### src/rtl/dtcm_arbiter_pkg.sv
// Shared DTCM sizing constants, arbiter state encodings and the round-robin pick helper.
package dtcm_arbiter_pkg;

    localparam int DTCM_ADDR_WIDTH = 16;
    localparam int DTCM_RAM_DW     = 32;
    localparam int DTCM_RAM_MW     = DTCM_RAM_DW / 8;

    // Arbiter FSM encodings, kept as plain constants for compatibility with older tooling.
    localparam logic [0:0] ARB_IDLE = 1'b0;
    localparam logic [0:0] ARB_LOCK = 1'b1;

    // Requester identifiers carried in the outstanding-ID FIFO.
    localparam logic REQ_M0 = 1'b0;
    localparam logic REQ_M1 = 1'b1;

    // Favoured requester wins when valid, otherwise the other one if valid.
    // With nobody valid the favoured requester is returned (harmless, nothing handshakes).
    function automatic logic rr_pick(input logic ptr, input logic v0, input logic v1);
        logic win;
        if (ptr == REQ_M0) win = v0 ? REQ_M0 : (v1 ? REQ_M1 : REQ_M0);
        else               win = v1 ? REQ_M1 : (v0 ? REQ_M0 : REQ_M1);
        return win;
    endfunction

endpackage

### src/rtl/dtcm_arbiter_id_fifo.sv
// arb_id_fifo: 1-bit wide synchronous FIFO recording which requester owns each
// outstanding DTCM command, so in-order responses can be steered back.
module arb_id_fifo #(
    parameter int DEPTH = 2,
    parameter int CW    = $clog2(DEPTH + 1)
) (
    input  logic          clk,
    input  logic          rst,
    input  logic          push_i,
    input  logic          pop_i,
    input  logic          din_i,
    output logic          head_o,
    output logic          full_o,
    output logic          empty_o,
    output logic [CW-1:0] count_o
);

    localparam int PW = (DEPTH > 1) ? $clog2(DEPTH) : 1;

    logic [DEPTH-1:0] mem_q;
    logic [PW-1:0]    wr_ptr_q, wr_ptr_d;
    logic [PW-1:0]    rd_ptr_q, rd_ptr_d;
    logic [CW-1:0]    count_q, count_d;

    function automatic logic [PW-1:0] ptr_inc(input logic [PW-1:0] p);
        return (p == PW'(DEPTH - 1)) ? '0 : p + PW'(1);
    endfunction

    // Storage write on push.
    // NOTE: the ID storage has no reset; count/pointers gate every read, so stale entries are never observed.
    // NOTE: sequential state uses <= so every flop samples pre-edge values regardless of statement order.
    always_ff @(posedge clk) begin
        if (push_i) mem_q[wr_ptr_q] <= din_i;
    end

    // Next-state for pointers and occupancy; push and pop together leave count unchanged.
    // NOTE: every output gets a default first so no path leaves a signal unassigned (no latch).
    always_comb begin
        wr_ptr_d = wr_ptr_q;
        rd_ptr_d = rd_ptr_q;
        count_d  = count_q;
        if (push_i) wr_ptr_d = ptr_inc(wr_ptr_q);
        if (pop_i)  rd_ptr_d = ptr_inc(rd_ptr_q);
        case ({push_i, pop_i})
            2'b10:   count_d = count_q + CW'(1);
            2'b01:   count_d = count_q - CW'(1);
            default: count_d = count_q;
        endcase
    end

    // Pointer and count registers with synchronous reset.
    always_ff @(posedge clk) begin
        if (rst) begin
            wr_ptr_q <= '0;
            rd_ptr_q <= '0;
            count_q  <= '0;
        end else begin
            wr_ptr_q <= wr_ptr_d;
            rd_ptr_q <= rd_ptr_d;
            count_q  <= count_d;
        end
    end

    assign head_o  = mem_q[rd_ptr_q];
    assign full_o  = (count_q == CW'(DEPTH));
    assign empty_o = (count_q == '0);
    assign count_o = count_q;

endmodule

### src/rtl/dtcm_arbiter.sv
// dtcm_arbiter: two-requester round-robin arbiter in front of dtcm_ctrl.
// Commands pass through combinationally; responses return in order and are
// steered by the ID FIFO of outstanding commands.
module dtcm_arbiter
    import dtcm_arbiter_pkg::*;
#(
    parameter int AW         = DTCM_ADDR_WIDTH,
    parameter int DW         = DTCM_RAM_DW,
    parameter int MW         = DTCM_RAM_MW,
    parameter int OUTS_DEPTH = 2
) (
    input  logic          clk,
    input  logic          rst,
    input  logic          m0_cmd_valid,
    output logic          m0_cmd_ready,
    input  logic          m0_cmd_read,
    input  logic [AW-1:0] m0_cmd_addr,
    input  logic [DW-1:0] m0_cmd_wdata,
    input  logic [MW-1:0] m0_cmd_wmask,
    output logic          m0_rsp_valid,
    input  logic          m0_rsp_ready,
    output logic [DW-1:0] m0_rsp_rdata,
    input  logic          m1_cmd_valid,
    output logic          m1_cmd_ready,
    input  logic          m1_cmd_read,
    input  logic [AW-1:0] m1_cmd_addr,
    input  logic [DW-1:0] m1_cmd_wdata,
    input  logic [MW-1:0] m1_cmd_wmask,
    output logic          m1_rsp_valid,
    input  logic          m1_rsp_ready,
    output logic [DW-1:0] m1_rsp_rdata,
    output logic          s_cmd_valid,
    input  logic          s_cmd_ready,
    output logic          s_cmd_read,
    output logic [AW-1:0] s_cmd_addr,
    output logic [DW-1:0] s_cmd_wdata,
    output logic [MW-1:0] s_cmd_wmask,
    input  logic          s_rsp_valid,
    output logic          s_rsp_ready,
    input  logic [DW-1:0] s_rsp_rdata,
    output logic          rsp_err
);

    localparam int CW = $clog2(OUTS_DEPTH + 1);

    logic [0:0]    state_q, state_d;
    logic          grant_q, grant_d;
    logic          rr_q, rr_d;
    logic          err_q, err_d;
    logic          grant;
    logic          req_valid;
    logic          cmd_hs;
    logic          rsp_pop;
    logic          fifo_full, fifo_empty, fifo_head;
    logic [CW-1:0] id_count;

    // Command path: in LOCK the registered grant is held, otherwise arbitrate this cycle.
    assign grant     = (state_q == ARB_LOCK) ? grant_q : rr_pick(rr_q, m0_cmd_valid, m1_cmd_valid);
    assign req_valid = grant ? m1_cmd_valid : m0_cmd_valid;

    // A full FIFO blocks commands even if a pop happens this cycle, keeping rsp off the cmd path.
    assign s_cmd_valid  = req_valid && !fifo_full;
    assign s_cmd_read   = grant ? m1_cmd_read  : m0_cmd_read;
    assign s_cmd_addr   = grant ? m1_cmd_addr  : m0_cmd_addr;
    assign s_cmd_wdata  = grant ? m1_cmd_wdata : m0_cmd_wdata;
    assign s_cmd_wmask  = grant ? m1_cmd_wmask : m0_cmd_wmask;
    assign m0_cmd_ready = s_cmd_ready && (grant == REQ_M0) && !fifo_full;
    assign m1_cmd_ready = s_cmd_ready && (grant == REQ_M1) && !fifo_full;
    assign cmd_hs       = s_cmd_valid && s_cmd_ready;

    // Response path: steer by FIFO head; with nothing outstanding a response is swallowed.
    assign m0_rsp_valid = s_rsp_valid && !fifo_empty && (fifo_head == REQ_M0);
    assign m1_rsp_valid = s_rsp_valid && !fifo_empty && (fifo_head == REQ_M1);
    assign s_rsp_ready  = fifo_empty ? s_rsp_valid : (fifo_head ? m1_rsp_ready : m0_rsp_ready);
    assign rsp_pop      = s_rsp_valid && s_rsp_ready && !fifo_empty;
    assign m0_rsp_rdata = s_rsp_rdata;
    assign m1_rsp_rdata = s_rsp_rdata;
    assign rsp_err      = err_q;

    arb_id_fifo #(
        .DEPTH (OUTS_DEPTH)
    ) u_id_fifo (
        .clk     (clk),
        .rst     (rst),
        .push_i  (cmd_hs),
        .pop_i   (rsp_pop),
        .din_i   (grant),
        .head_o  (fifo_head),
        .full_o  (fifo_full),
        .empty_o (fifo_empty),
        .count_o (id_count)
    );

    // FSM, round-robin pointer and sticky error next-state.
    always_comb begin
        state_d = state_q;
        grant_d = grant_q;
        rr_d    = rr_q;
        err_d   = err_q;
        case (state_q)
            ARB_IDLE: begin
                if (s_cmd_valid && !s_cmd_ready) begin
                    state_d = ARB_LOCK;
                    grant_d = grant;
                end
            end
            ARB_LOCK: begin
                if (cmd_hs) state_d = ARB_IDLE;
            end
            default: state_d = ARB_IDLE;
        endcase
        if (cmd_hs)                    rr_d  = ~grant;
        if (s_rsp_valid && fifo_empty) err_d = 1'b1;
    end

    // Control registers with synchronous active-high reset.
    always_ff @(posedge clk) begin
        if (rst) begin
            state_q <= ARB_IDLE;
            grant_q <= REQ_M0;
            rr_q    <= REQ_M0;
            err_q   <= 1'b0;
        end else begin
            state_q <= state_d;
            grant_q <= grant_d;
            rr_q    <= rr_d;
            err_q   <= err_d;
        end
    end

    // FIFO empty flag must agree with its occupancy count.
    always_ff @(posedge clk) begin
        if (!rst) assert (fifo_empty == (id_count == '0));
    end

endmodule

### config.mk
export PLATFORM = asap7
export DESIGN_NAME = dtcm_arbiter
export DESIGN_NICKNAME = d
export VERILOG_FILES = /design/src/rtl/dtcm_arbiter_pkg.sv /design/src/rtl/dtcm_arbiter_id_fifo.sv /design/src/rtl/dtcm_arbiter.sv
export SDC_FILE = /design/constraint.sdc
export NUM_CORES = 1
export LEC_CHECK = 0
export BUFFER_PORTS_ARGS = -buffer_cell BUFx2_ASAP7_75t_R
export CAP_MARGIN = 5
export CORE_ASPECT_RATIO = 2
export CORE_MARGIN = 3
export CORE_UTILIZATION = 36
export CORNER = BC
export CTS_CLUSTER_SIZE = 28
export DETAILED_ROUTE_END_ITERATION = 8
export MAX_ROUTING_LAYER = M5
export PLACE_DENSITY = 0.88
export SYNTH_ARGS = -nofsm -noshare
export SYNTH_HDL_FRONTEND = slang
export SYNTH_SLANG_ARGS = --single-unit
export TNS_END_PERCENT = 30
### constraint.sdc
# times in ps, capacitances in fF
create_clock -name clk -period 442 [get_ports clk]
set_clock_uncertainty 5 [all_clocks]
set_input_delay 66.3 -clock clk [delete_from_list [all_inputs] [get_ports clk]]
set_output_delay 66.3 -clock clk [all_outputs]
set_load 5 [all_outputs]
### asap7_excerpts/config.mk
# Excerpt of asap7/config.mk
# A value set with ?= is a default, which the design's own settings replace.
export DONT_USE_CELLS          = *x1p*_ASAP7* *xp*_ASAP7*
export DONT_USE_CELLS          += SDF* ICG*
export IO_PLACER_H             ?= M4
export IO_PLACER_V             ?= M5
export MIN_ROUTING_LAYER       ?= M2
export MIN_CLK_ROUTING_LAYER   ?= M4
export MAX_ROUTING_LAYER       ?= M7
### asap7_excerpts/tech.lef
# Excerpt of asap7/lef/asap7_tech_1x_201209.lef
LAYER M2
  TYPE ROUTING ;
  DIRECTION HORIZONTAL ;
  WIDTH 0.018 ;
  PITCH 0.045 0.036 ;
END M2
LAYER M3
  TYPE ROUTING ;
  DIRECTION VERTICAL ;
  PITCH 0.036 ;
  WIDTH 0.018 ;
END M3
LAYER M4
  TYPE ROUTING ;
  DIRECTION HORIZONTAL ;
  PITCH 0.048 ;
  WIDTH 0.024 ;
END M4
LAYER M5
  TYPE ROUTING ;
  DIRECTION VERTICAL ;
  PITCH 0.048 ;
  WIDTH 0.024 ;
END M5
LAYER M6
  TYPE ROUTING ;
  DIRECTION HORIZONTAL ;
  PITCH 0.064 ;
  WIDTH 0.032 ;
END M6
LAYER M7
  TYPE ROUTING ;
  DIRECTION VERTICAL ;
  PITCH 0.064 ;
  WIDTH 0.032 ;
  TYPE ROUTING ;
  DIRECTION VERTICAL ;
END M7
# Excerpt of asap7/lef/asap7sc7p5t_28_R_1x_220121a.lef
SITE asap7sc7p5t
  CLASS CORE ;
  SIZE 0.054 BY 0.270 ;
END asap7sc7p5t
### asap7_excerpts/setRC.tcl
# Excerpt of asap7/setRC.tcl
# kohm/um and fF/um, for estimates until the routed wires are extracted.
set_layer_rc -layer M2 -resistance 4.62311E-02 -capacitance 1.84542E-01
set_layer_rc -layer M3 -resistance 3.63251E-02 -capacitance 1.53955E-01
set_layer_rc -layer M4 -resistance 2.03083E-02 -capacitance 1.89434E-01
set_layer_rc -layer M5 -resistance 1.93005E-02 -capacitance 1.71593E-01
set_layer_rc -layer M6 -resistance 1.18619E-02 -capacitance 1.76146E-01
set_layer_rc -layer M7 -resistance 1.25311E-02 -capacitance 1.47030E-01
set_wire_rc -signal -resistance 3.23151E-02 -capacitance 1.73323E-01
set_wire_rc -clock -resistance 5.13971E-02 -capacitance 1.44549E-01
### asap7_excerpts/cells.lib
/* Parts of the Liberty data used for synthesis and timing (excerpt, values as in the source).
   Cells: for some kinds of gate, the type with the most total area after synthesis (run 1). It also
   covers part of the worst setup path after synthesis (run 1). Some of that path's arcs have their
   delay table, with only the index points near the path's slews and loads. Of an arc's conditions,
   only those that set its delay on the path are kept. All files have the units and conditions of
   the first. Other cells, attributes and tables are omitted. */
/* asap7/lib/NLDM/asap7sc7p5t_AO_RVT_FF_nldm_211120.lib.gz */
library (asap7sc7p5t_AO_RVT_FF_nldm_211120) {
  delay_model : table_lookup;
  capacitive_load_unit (1,ff);
  leakage_power_unit : "1pW";
  time_unit : "1ps";
  voltage_unit : "1V";
  nom_temperature : 0;
  nom_voltage : 0.77;
  operating_conditions (PVT_0P77V_0C) {
    process : 1;
    temperature : 0;
    voltage : 0.77;
  }
  lu_table_template (delay_template_7x7_x1) {
    variable_1 : input_net_transition;
    variable_2 : total_output_net_capacitance;
  }
  cell (AO21x1_ASAP7_75t_R) {
    area : 0.08748;
    leakage_power () {
      value : 82.0151;
    }
    pin (Y) {
      direction : output;
      function : "(A1 * A2) + (B)";
    }
    pin (A1) {
      direction : input;
      capacitance : 0.620008;
      rise_capacitance : 0.620008;
      fall_capacitance : 0.611597;
    }
    pin (A2) {
      direction : input;
      capacitance : 0.634173;
      rise_capacitance : 0.634173;
      fall_capacitance : 0.634001;
    }
    pin (B) {
      direction : input;
      capacitance : 0.634463;
      rise_capacitance : 0.626818;
      fall_capacitance : 0.634463;
    }
  }
  cell (AOI21x1_ASAP7_75t_R) {
    area : 0.11664;
    pin (Y) {
      direction : output;
      function : "(!A1 * !B) + (!A2 * !B)";
      timing () {
        related_pin : "A2";
        timing_sense : negative_unate;
        timing_type : combinational;
        cell_fall (delay_template_7x7_x1) {
          index_1 ("10, 20, 40");
          index_2 ("0.72, 1.44");
          values ( \
            "6.92913, 8.51255", \
            "8.257, 10.0469", \
            "10.0276, 12.2812" \
          );
        }
      }
    }
    pin (A1) {
      direction : input;
      capacitance : 1.23979;
      rise_capacitance : 1.22328;
      fall_capacitance : 1.23979;
    }
    pin (A2) {
      direction : input;
      capacitance : 1.08977;
      rise_capacitance : 1.08884;
      fall_capacitance : 1.08977;
    }
    pin (B) {
      direction : input;
      capacitance : 1.24162;
      rise_capacitance : 1.24162;
      fall_capacitance : 1.23913;
    }
  }
}
/* asap7/lib/NLDM/asap7sc7p5t_INVBUF_RVT_FF_nldm_220122.lib.gz */
library (asap7sc7p5t_INVBUF_RVT_FF_nldm_211120) {
  lu_table_template (delay_template_7x7_x1) {
    variable_1 : input_net_transition;
    variable_2 : total_output_net_capacitance;
  }
  cell (BUFx2_ASAP7_75t_R) {
    area : 0.0729;
    leakage_power () {
      value : 86.9786;
    }
    pin (Y) {
      direction : output;
      function : "A";
    }
    pin (A) {
      direction : input;
      capacitance : 0.577042;
      rise_capacitance : 0.577042;
      fall_capacitance : 0.576706;
    }
  }
  cell (INVx1_ASAP7_75t_R) {
    area : 0.04374;
    pin (Y) {
      direction : output;
      function : "!A";
      timing () {
        related_pin : "A";
        timing_sense : negative_unate;
        timing_type : combinational;
        cell_rise (delay_template_7x7_x1) {
          index_1 ("5, 10");
          index_2 ("0.72, 1.44, 2.88");
          values ( \
            "5.14806, 7.10554, 10.9386", \
            "6.61307, 8.77241, 12.5882" \
          );
        }
      }
    }
    pin (A) {
      direction : input;
      capacitance : 0.683716;
      rise_capacitance : 0.683678;
      fall_capacitance : 0.683716;
    }
  }
}
/* asap7/lib/NLDM/asap7sc7p5t_SIMPLE_RVT_FF_nldm_211120.lib.gz */
library (asap7sc7p5t_SIMPLE_RVT_FF_nldm_250407) {
  lu_table_template (delay_template_7x7) {
    variable_1 : input_net_transition;
    variable_2 : total_output_net_capacitance;
  }
  cell (AND2x2_ASAP7_75t_R) {
    area : 0.08748;
    cell_leakage_power : 91.3895;
    leakage_power () {
      value : 91.3895;
    }
    pin (Y) {
      direction : output;
      function : "(A * B)";
      timing () {
        related_pin : "B";
        timing_sense : positive_unate;
        timing_type : combinational;
        cell_fall (delay_template_7x7) {
          index_1 ("10, 20, 40");
          index_2 ("1.44, 2.88");
          values ( \
            "15.5715, 17.8149", \
            "18.7696, 20.9977", \
            "23.5796, 25.9486" \
          );
        }
      }
    }
    pin (A) {
      direction : input;
      capacitance : 0.565527;
      rise_capacitance : 0.565527;
      fall_capacitance : 0.554236;
    }
    pin (B) {
      direction : input;
      capacitance : 0.577011;
      rise_capacitance : 0.576139;
      fall_capacitance : 0.577011;
    }
  }
  cell (MAJx2_ASAP7_75t_R) {
    area : 0.13122;
    pin (Y) {
      direction : output;
      function : "(A * B) + (A * C) + (B * C)";
      timing () {
        related_pin : "B";
        timing_sense : positive_unate;
        timing_type : combinational;
        when : "(!A * C)";
        cell_rise (delay_template_7x7) {
          index_1 ("5, 10");
          index_2 ("1.44, 2.88");
          values ( \
            "18.4151, 21.0057", \
            "19.7697, 22.3557" \
          );
        }
      }
    }
    pin (A) {
      direction : input;
      capacitance : 0.660089;
      rise_capacitance : 0.660089;
      fall_capacitance : 0.659783;
    }
    pin (B) {
      direction : input;
      capacitance : 1.2507;
      rise_capacitance : 1.23965;
      fall_capacitance : 1.2507;
    }
    pin (C) {
      direction : input;
      capacitance : 1.07706;
      rise_capacitance : 1.07451;
      fall_capacitance : 1.07706;
    }
  }
  cell (NAND2x1_ASAP7_75t_R) {
    area : 0.08748;
    cell_leakage_power : 73.0228;
    leakage_power () {
      value : 73.0228;
    }
    pin (Y) {
      direction : output;
      function : "(!A) + (!B)";
    }
    pin (A) {
      direction : input;
      capacitance : 1.07898;
      rise_capacitance : 1.07898;
      fall_capacitance : 1.04531;
    }
    pin (B) {
      direction : input;
      capacitance : 1.08055;
      rise_capacitance : 1.07894;
      fall_capacitance : 1.08055;
    }
  }
}
/* asap7/lib/NLDM/asap7sc7p5t_SEQ_RVT_FF_nldm_220123.lib */
library (asap7sc7p5t_SEQ_RVT_FF_nldm_220123) {
  cell (DFFHQNx1_ASAP7_75t_R) {
    area : 0.2916;
    leakage_power () {
      value : 150.698;
    }
    pin (QN) {
      direction : output;
      function : "IQN";
    }
    pin (CLK) {
      direction : input;
      capacitance : 0.52201;
      rise_capacitance : 0.517449;
      fall_capacitance : 0.52201;
    }
    pin (D) {
      direction : input;
      capacitance : 0.62135;
      rise_capacitance : 0.62135;
      fall_capacitance : 0.619256;
    }
    ff (IQN,IQNN) {
      clocked_on : "CLK";
      next_state : "!D";
    }
  }
}
======== The excerpt's cells in the synthesized netlist (run 1) ========
instances and area
  cell                           count  area of all instances (µm²)
  BUFx2                          76     5.540
  AND2x2                         63     5.511
  AO21x1                         57     4.986
  DFFHQNx1                       10     2.916
  NAND2x1                        7      0.612
  AOI21x1                        4      0.467
  INVx1                          9      0.394
  MAJx2                          1      0.131
  types not in the excerpt (16)  36     4.141
  total                          263    24.699

======== Worst setup path after synthesis (run 1), arc by arc ========
Ideal clock, no wire load.
start of the path
  path type ............................... input to output
  arrival at the input port ............... 66.3 ps
arc by arc
  cell     timing arc  edge in and out  slew at the input (ps)  fanout  load (fF)  cell delay (ps)
  INVx1    A to Y      fall to rise     0.0                     1       1.24       5.0
  MAJx2    B to Y      rise to rise     8.2                     3       2.34       20.9
  AOI21x1  A2 to Y     rise to fall     11.8                    2       1.15       8.1
  BUFx2    A to Y      fall to fall     16.0                    10      5.81       23.0
  BUFx2    A to Y      fall to fall     17.5                    10      5.77       23.4
  AND2x2   B to Y      fall to fall     17.4                    1       0.63       16.7
  AO21x1   B to Y      fall to fall     5.4                     1       5.00       26.1
end of the path
  arrival time ............................ 189.5 ps
  required time ........................... 370.7 ps
  slack ................................... 181.2 ps

==> results.ini, run 1 <==
[run_status]
status = finished clean

[placed_design]
dp.cells = 445
pre_cts_ws_ps = 127
place.detailed.hpwl_um = 1090
gp_congestion = 0.591
port_buffers = 173

[power_and_ir_drop]
total_power_w = 0.000310
power_frac_seq = 0.156
pwr_density_cell_nw_per_um2 = 8940
comb_power_share = 0.731
sw_frac_of_total = 0.464
netSwitchingPower_w = 0.000144
peakVddDrop_v = 0.00402
p_clk_frac = 0.113
power_leakage_nw = 21.4
p_int_w = 0.000166

[finish]
fillCellCount = 358
drive_gt1_frac = 0.707
seqCellArea_um2 = 2.92
area_growth_pct = 40.4
num-nets-final = 512
n_antenna_cell = 0
fin_cells = 449
multiInputGateArea_um2 = 15.7

[drt]
first_pass_iters = 2
drc = 0
viasPerCell = 5.98
first_iter_violations = 110
finalWirelength_um = 1200
vias = 2684
wl_per_cell_um = 2.68
detail-route-antenna-nets = 0

[timing]
setup_ws_ps = 118
finalCritPeriodShare = 0.733
rsz0062_at_grt = no
hold_viol_final = 0
fmax_ghz = 3.09
fin_tns_setup_ps = 0
slew_headroom = 0.634
layout_min_cycle_time_ps = 324
whs_ps = 33.3
slew_violations = 0
tightest_slew_ps = 117
setup-violations-final = 0

[cts]
hold_buffers = 0
insertion_delay_ps = 36
cts-htree-levels = 1
cts_num_sinks = 10
cts_root_buf = BUFx4
postCtsSetupBuffers = 0
cts_resized = 0
tritoncts = done
cts_buffers = 3
cts_buffer_depth = 2
clkTransAtPathRegs_ps = 12

[setup_path]
critPathTopFamily = buffers and inverters
critPathMaxStageDelay_ps = 52
arrival_ps = 253
worstPathCellList = INVx1 -> AND2x2 -> AOI21x1 -> BUFx3 -> AND2x2 -> AO21x1 -> BUFx2
crit_path_frequent_cell = AND2x2
path_max_fanout = 51
slowest_stage = DFFHQNx1
cp-end-kind = output port
start_kind = register
path_class = register to output port
crit_required_ps = 371
crit_buf_inv = 3

[synth]
syn_area_um2 = 24.7
ys.warnings.count = 1
syn_area_per_cell_um2 = 0.0939
yosysTopAreaCellShare = 0.224
synthTopCellsByCount = 76 x BUFx2, 63 x AND2x2, 57 x AO21x1
async_flop_share = 0
syn-num-nets = 409
synth_top_area_cell = BUFx2
synthCells = 263
yosysSeqAreaShare = 0.118
ys_ff_latch = 10
synth_area_leaders = BUFx2 22%, AND2x2 22%, AO21x1 20%
yosysUniqueCellTypes = 24
synth_most_common_cell = BUFx2
yosys_most_used_dff = DFFHQNx1

[global_routing]
grt-ovfl-total = 0
first_global_vias = 2557
grt_usage = 0.0841
grt_max_degree = 58
grt_pass1_wl_um = 1640

[die]
num_rows = 42
core_um2 = 66.1
ios = 270
dieArea_um2 = 210
die_x_um = 11.9
die_y_um = 17.7
start_util = 0.373

[job]
maxCapViolations = 0

[hold_path]
hp-class = register to register

-- per-stage QoR --
stage          cell area (um2)   util
2_1_floorplan             24.7      -
3_3_place_gp              34.2  0.518
3_5_place_dp              34.2  0.518
4_1_cts                   34.7  0.524
5_1_grt                   34.7  0.524
6_report                  34.7  0.524
-- cells in the final DEF, fill, tap and decap left out, types with 2 or more instances in the layout --
cell type,Yosys,routed
INVx1,9,9
OR3x1,3,3
BUFx2,76,173
BUFx4,0,3
AO21x1,57,57
AOI21x1,4,4
NAND2x1,7,7
AND4x2,2,2
DFFHQNx1,10,10
AND2x2,63,63
OA211x2,4,4
OA21x2,5,5
BUFx3,0,2
NOR2x1,3,3
OAI21x1,3,3
AND3x1,6,6
AOI211x1,2,2
-- kinds of logic (layout without fill, tap and decap cells) --
family / Yosys count / count (layout) / share of synthesized area
DFF: 10 / 10 / 0.118
and+or+nand+nor: 88 / 88 / 0.321
buffers and inverters: 86 / 188 / 0.246
adders and majority gates: 1 / 1 / 0.00531
AOI/OAI and AO/OA: 78 / 78 / 0.309
-- worst paths after layout --
check	from	endpoint	slack [ps]	depth (start not counted)
max	state_q	s_cmd_wdata[5]	118	7
min reg2reg	u_id_fifo.mem_q[0]	u_id_fifo.mem_q[0]	33	1
min	u_id_fifo.mem_q[0]	u_id_fifo.mem_q[0]	33	1
max reg2reg	state_q	rr_q	247	6
-- worst register-to-register path, stage delays in order (launching register included) --
cell	delay [ps]
DFFHQNx1	52
INVx1	14
AND2x2	20
AO21x1	16
BUFx3	37
AO32x1	35
AND2x2	14
-- registers in the layout, indices dropped and copies added, names as in the netlist --
| register | flops |
|---|---|
| u_id_fifo.mem_q | 2 |
| state_q | 1 |
| u_id_fifo.wr_ptr_q | 1 |
| grant_q | 1 |
| rr_q | 1 |
| u_id_fifo.rd_ptr_q | 1 |
| u_id_fifo.count_o | 2 |
| rsp_err | 1 |
-- area by class of cell --
class | count | share of cell area
well taps | 84 | 0.0706
multi-input cells | 167 | 0.453
clock buffers | 4 | 0.0122
repair buffers | 175 | 0.369
inverters | 9 | 0.0114
flip-flops and latches | 10 | 0.0841
-- power groups by stage --
stage	logic [W]	registers [W]	clock network [W]
6_report	0.000227	0.0000485	0.0000350
5_1_grt	0.000236	0.0000488	0.0000359
4_1_cts	0.000229	0.0000485	0.0000348
3_5_place_dp	0.000229	0.0000495	0
3_3_place_gp	0.000227	0.0000494	0
2_1_floorplan	0.000192	0.0000490	0
-- routing by layer --
| layer | up-vias | GRT usage | wire (um) |
|---|---|---|---|
| M1 | 1012 | - | - |
| M2 | 1238 | 0.0970 | 321 |
| M3 | 239 | 0.121 | 492 |
| M4 | 195 | 0.0465 | 196 |
| M5 | 0 | 0.0571 | 191 |
| M6 | 0 | - | 0 |
| M7 | - | - | 0 |
Note: power is estimated with default switching activity, not from simulation.
==> inputs of run 2 (changes only) <==
- CORE_UTILIZATION: 36 -> 34
- PLACE_DENSITY: 0.88 -> 0.84
- clock period: 442 -> 320 ps (I/O delays scaled with it)
==> run 2 against run 1 <==
Compared with the run above:
- core utilization fell by 2.3 points
- non-clock buffer count increased by 1
- combinational power increased by 39%
- sequential share of layout area hardly changed
- sequential power grew 38%
- count of clock-buffer cells in the layout is the same
- die area up 3.4%
- final area increased by 0.59%
- wire length down 2.7%
- worst setup slack lost 75 ps
- clock power up 36%
- highest routed layer unchanged
==> results.ini, run 2 (synthesized netlist as in run 1, its figures left out) <==
[drt]
first_pass_iters = 2  ; unchanged
wl_per_cell_um = 2.59  ; was 2.68 um
finalWirelength_um = 1170  ; was 1200 um
first_iter_violations = 71  ; was 110
vias = 2636  ; was 2684
drc = 0  ; unchanged
viasPerCell = 5.83  ; was 5.98
detail-route-antenna-nets = 0  ; unchanged

[setup_path]
crit_required_ps = 267  ; was 371 ps
crit_buf_inv = 3  ; unchanged
crit_path_frequent_cell = AND2x2  ; unchanged
arrival_ps = 224  ; was 253 ps
path_max_fanout = 56  ; was 51
ff2ff_setup_slack_ps = 135  ; was 247 ps
path_class = register to output port  ; unchanged
critPathTopFamily = buffers and inverters  ; unchanged
worstPathCellList = INVx1 -> AND2x2 -> AOI21x1 -> BUFx6f -> AND2x2 -> AO21x1 -> BUFx2  ; was INVx1 -> AND2x2 -> AOI21x1 -> BUFx3 -> AND2x2 -> AO21x1 -> BUFx2
start_kind = register  ; unchanged
slowest_stage = DFFHQNx1  ; unchanged
critPathMaxStageDelay_ps = 51  ; was 52 ps
cp-end-kind = output port  ; unchanged

[timing]
whs_ps = 18.8  ; was 33.3 ps
finalCritPeriodShare = 0.866
slew_violations = 0  ; unchanged
setup-violations-final = 0  ; unchanged
slew_headroom = 0.777  ; was 0.634
tightest_slew_ps = 71.2  ; was 117 ps
rsz0062_at_grt = no  ; unchanged
layout_min_cycle_time_ps = 277
fmax_ghz = 3.61
fin_tns_setup_ps = 0  ; unchanged
hold_viol_final = 0  ; unchanged

[die]
core_um2 = 69.6  ; was 66.1 um2
dieArea_um2 = 217  ; was 210 um2
die_y_um = 18.1  ; was 17.7 um
start_util = 0.355  ; was 0.373
num_rows = 43  ; was 42
die_x_um = 12.0  ; was 11.9 um
ios = 270  ; unchanged

[global_routing]
grt_max_degree = 57  ; was 58
grt-ovfl-total = 0  ; unchanged
grt_pass1_wl_um = 1600  ; was 1640 um
first_global_vias = 2549  ; was 2557
grt_usage = 0.0792  ; was 0.0841

[power_and_ir_drop]
comb_power_share = 0.733  ; was 0.731
sw_frac_of_total = 0.463  ; was 0.464
p_clk_frac = 0.111  ; was 0.113
power_leakage_nw = 21.6  ; was 21.4 nW
power_frac_seq = 0.156  ; about the same
peakVddDrop_v = 0.00277  ; was 0.00402 V
pwr_density_cell_nw_per_um2 = 12300  ; was 8940 nW/um2
netSwitchingPower_w = 0.000199  ; was 0.000144 W
p_int_w = 0.000230  ; was 0.000166 W

[cts]
cts-htree-levels = 1  ; unchanged
cts_root_buf = BUFx4  ; unchanged
cts_buffers = 3  ; unchanged
postCtsSetupBuffers = 0  ; unchanged
clkTransAtPathRegs_ps = 12  ; about the same
cts_buffer_depth = 2  ; unchanged
hold_buffers = 0  ; unchanged
tritoncts = done  ; unchanged
insertion_delay_ps = 36  ; about the same
cts_num_sinks = 10  ; unchanged
cts_resized = 0  ; unchanged

[placed_design]
dp.cells = 448  ; was 445
gp_congestion = 0.636  ; was 0.591
place.detailed.hpwl_um = 1070  ; was 1090 um
port_buffers = 173  ; unchanged
postPlaceCellArea_um2 = 34.5  ; was 34.2 um2

[finish]
num-nets-final = 513  ; was 512
final_cell_area_um2 = 34.9  ; was 34.7 um2
drive_gt1_frac = 0.708  ; was 0.707
fillCellCount = 377  ; was 358
final_cell_mix = 173 x BUFx2, 63 x AND2x2, 57 x AO21x1  ; unchanged
seqCellArea_um2 = 2.92  ; unchanged
multiInputGateArea_um2 = 15.7  ; unchanged
n_antenna_cell = 0  ; unchanged
mostFrequentLayoutCell = BUFx2  ; unchanged
area_growth_pct = 41.2  ; was 40.4%
fin_cells = 452  ; was 449

[run_status]
status = finished clean  ; unchanged

[job]
maxCapViolations = 0  ; unchanged

[hold_path]
hp-class = primary input to register  ; was register to register

[run 2: final timing paths]
| check | start | end | depth (start not counted) |
|---|---|---|---|
| setup / recovery | state_q | s_cmd_wdata[8] | 7 |
| hold / removal | rst | grant_q | 2 |
| setup reg to reg | u_id_fifo.count_o[0] | u_id_fifo.count_o[1] | 5 |
| hold reg to reg | u_id_fifo.mem_q[0] | u_id_fifo.mem_q[0] | 1 |
[run 2: layout make-up]
class,instances,area share
Multi-Input combinational cell,167,0.450
Clock buffer,4,0.0121
Inverter,9,0.0113
Sequential cell,10,0.0836
Tap cell,86,0.0719
Timing Repair Buffer,176,0.371
[run 2: power groups by stage]
stage	Sequential [W]	Combinational, W	Clock [W]
floorplan	0.0000676	0.000265	0
global placement	0.0000683	0.000315	0
detailed placement	0.0000684	0.000318	0
CTS	0.0000670	0.000319	0.0000474
global route	0.0000674	0.000328	0.0000493
finish	0.0000670	0.000315	0.0000475
[run 2: per-layer routing]
layer  track usage  part of all wire  vias up  routed length, um
M5          0.0417              0.13        0                156
M1               -                 -     1014                  -
M3           0.114              0.41      232                479
M6               -                 0        0                  0
M2           0.113              0.34     1221                392
M4          0.0297              0.12      169                140
M7               -                 0        -                  0
[run 2: per-stage QoR]
| step | setup slack, ps | total power [W] | utilization |
|---|---|---|---|
| floorplan | 94.1 | 0.000333 | - |
| global placement | 70.6 | 0.000383 | 0.495 |
| detailed placement | 68.5 | 0.000386 | 0.495 |
| CTS | 44.1 | 0.000433 | 0.501 |
| global route | 34.7 | 0.000445 | 0.501 |
| finish | 42.8 | 0.000430 | 0.501 |
==> inputs of run 3 (changes only) <==
==> constraint.sdc (replaced) <==
# times in ps, capacitances in fF
create_clock -name clk -period 320 [get_ports clk]
set_clock_uncertainty 5 [all_clocks]
set_input_delay 16 -clock clk [delete_from_list [all_inputs] [get_ports clk]]
set_output_delay 16 -clock clk [all_outputs]
set_load 5 [all_outputs]
==> run 3 against run 2 <==
Compared with the run above:
- combinational power is essentially flat
- worst setup slack better by 31 ps
- core utilization increased by 0.084 points
- wire length down 1.9%
- clock power is 21% lower
- cell count up 0.44%
- largest cell class unchanged
==> results.ini, run 3 (synthesized netlist as in run 1, its figures left out) <==
[global_routing]
grt_max_degree = 39  ; was 57
first_global_vias = 2542  ; was 2549
grt_pass1_wl_um = 1600  ; about the same
grt-ovfl-total = 0  ; unchanged
grt_usage = 0.0788  ; was 0.0792

[hold_path]
min_path_cells = 3  ; was 2
hp-class = primary input to register  ; unchanged

[timing]
tightest_slew_ps = 71.3  ; was 71.2 ps
fmax_ghz = 4.06  ; was 3.61 GHz
setup-violations-final = 0  ; unchanged
layout_min_cycle_time_ps = 247  ; was 277 ps
slew_violations = 0  ; unchanged
rsz0062_at_grt = no  ; unchanged
fin_tns_setup_ps = 0  ; unchanged
hold_viol_final = 0  ; unchanged
finalCritPeriodShare = 0.771  ; was 0.866
slew_headroom = 0.777  ; about the same

[drt]
detail-route-antenna-nets = 0  ; unchanged
first_pass_iters = 4  ; was 2
viasPerCell = 5.88  ; was 5.83
drc = 0  ; unchanged
wl_per_cell_um = 2.53  ; was 2.59 um
first_iter_violations = 86  ; was 71
finalWirelength_um = 1150  ; was 1170 um
vias = 2670  ; was 2636

[setup_path]
critPathMaxStageDelay_ps = 50  ; was 51 ps
cp-end-kind = output port  ; unchanged
r2r_cells = 5  ; unchanged
start_kind = register  ; unchanged
crit_required_ps = 299  ; was 267 ps
crit_path_frequent_cell = AND2x2  ; unchanged
worstPathCellList = INVx1 -> AND2x2 -> AOI21x1 -> BUFx3 -> AND2x2 -> AO21x1 -> BUFx2  ; was INVx1 -> AND2x2 -> AOI21x1 -> BUFx6f -> AND2x2 -> AO21x1 -> BUFx2
worst-path-stages = 7  ; unchanged
path_max_fanout = 37  ; was 56
critPathTopFamily = buffers and inverters  ; unchanged
path_class = register to output port  ; unchanged
crit_buf_inv = 3  ; unchanged
arrival_ps = 226  ; was 224 ps
slowest_stage = DFFHQNx1  ; unchanged

[placed_design]
gp_congestion = 0.652  ; was 0.636
port_buffers = 173  ; unchanged
dp.cells = 449  ; was 448
place.detailed.hpwl_um = 1060  ; was 1070 um

[cts]
cts-htree-levels = 1  ; unchanged
cts_buffers = 3  ; unchanged
tritoncts = done  ; unchanged
cts_buffer_depth = 2  ; unchanged
insertion_delay_ps = 35  ; was 36 ps
clkTransAtPathRegs_ps = 10  ; was 12 ps
cts_num_sinks = 10  ; unchanged
cts_root_buf = BUFx4  ; unchanged
cts_resized = 0  ; unchanged

[run_status]
status = finished clean  ; unchanged

[die]
die_y_um = 18.1  ; unchanged
start_util = 0.355  ; unchanged
num_rows = 43  ; unchanged
dieArea_um2 = 217  ; unchanged
ios = 270  ; unchanged
die_x_um = 12.0  ; unchanged
core_um2 = 69.6  ; unchanged

[finish]
drive_gt1_frac = 0.709  ; was 0.708
mostFrequentLayoutCell = BUFx2  ; unchanged
area_growth_pct = 41.4  ; was 41.2%
final_cell_mix = 175 x BUFx2, 63 x AND2x2, 57 x AO21x1  ; was 173 x BUFx2, 63 x AND2x2, 57 x AO21x1
fillCellCount = 386  ; was 377
final_util = 0.502  ; was 0.501
num-nets-final = 516  ; was 513
fin_cells = 454  ; was 452
n_antenna_cell = 0  ; unchanged

[power_and_ir_drop]
power_leakage_nw = 21.6  ; unchanged
pwr_density_cell_nw_per_um2 = 12000  ; was 12300 nW/um2
peakVddDrop_v = 0.00261  ; was 0.00277 V

[job]
maxCapViolations = 0  ; unchanged

[run 3: tightest hold or removal path: cells and delay by family]
| family | cells | cell delay, ps |
|---|---|---|
| AOI/OAI and AO/OA | 1 | 16 |
| buffers and inverters | 1 | 13 |
| and+or+nand+nor | 1 | 12 |
[run 3: cell type report]
cell class	instances	area [um2]	share of cell area
clock buffers	3	0.306	0.00876
inverters	9	0.394	0.0113
multi-input cells	167	15.7	0.450
flip-flops and latches	10	2.92	0.0835
well taps	86	2.51	0.0718
repair buffers	179	13.1	0.375
[run 3: stage by stage]
stage	power (W)	setup WS [ps]	hold slack, ps	instance area (um2)
4_1_cts	0.000423	73.1	6.09	34.9
3_5_place_dp	0.000386	112	24.0	34.5
2_1_floorplan	0.000333	126	5.73	24.7
3_3_place_gp	0.000383	114	23.6	34.5
6_report	0.000419	73.4	6.56	34.9
5_1_grt	0.000435	63.8	7.19	34.9
[run 3: path summary, 6_finish.rpt]
kind	startpoint	end	slack, ps
max	state_q	s_cmd_wdata[30]	73
min	s_rsp_valid	rsp_err	7
max reg2reg	u_id_fifo.count_o[0]	u_id_fifo.count_o[1]	138
min reg2reg	u_id_fifo.mem_q[0]	u_id_fifo.mem_q[0]	32
[run 3: metal layers]
metal  track usage  wire length [um]
M6               -                 0
M2           0.112               379
M4          0.0315               147
M5          0.0459               168
M3           0.110               452
M7               -                 0
[run 3: what timing repair did]
action | 4_1_cts | 5_1_grt
hold buffers | 2 | 0
hold endpoints to repair | 2 | 0
setup buffers | 0 | 0
[run 3: power by group]
| group | internal, W | leakage (nW) | switching (W) |
|---|---|---|---|
| registers | 0.0000600 | 1.59 | 0.00000702 |
| clock network | 0.0000224 | 0.228 | 0.0000151 |
| logic | 0.000141 | 19.7 | 0.000173 |
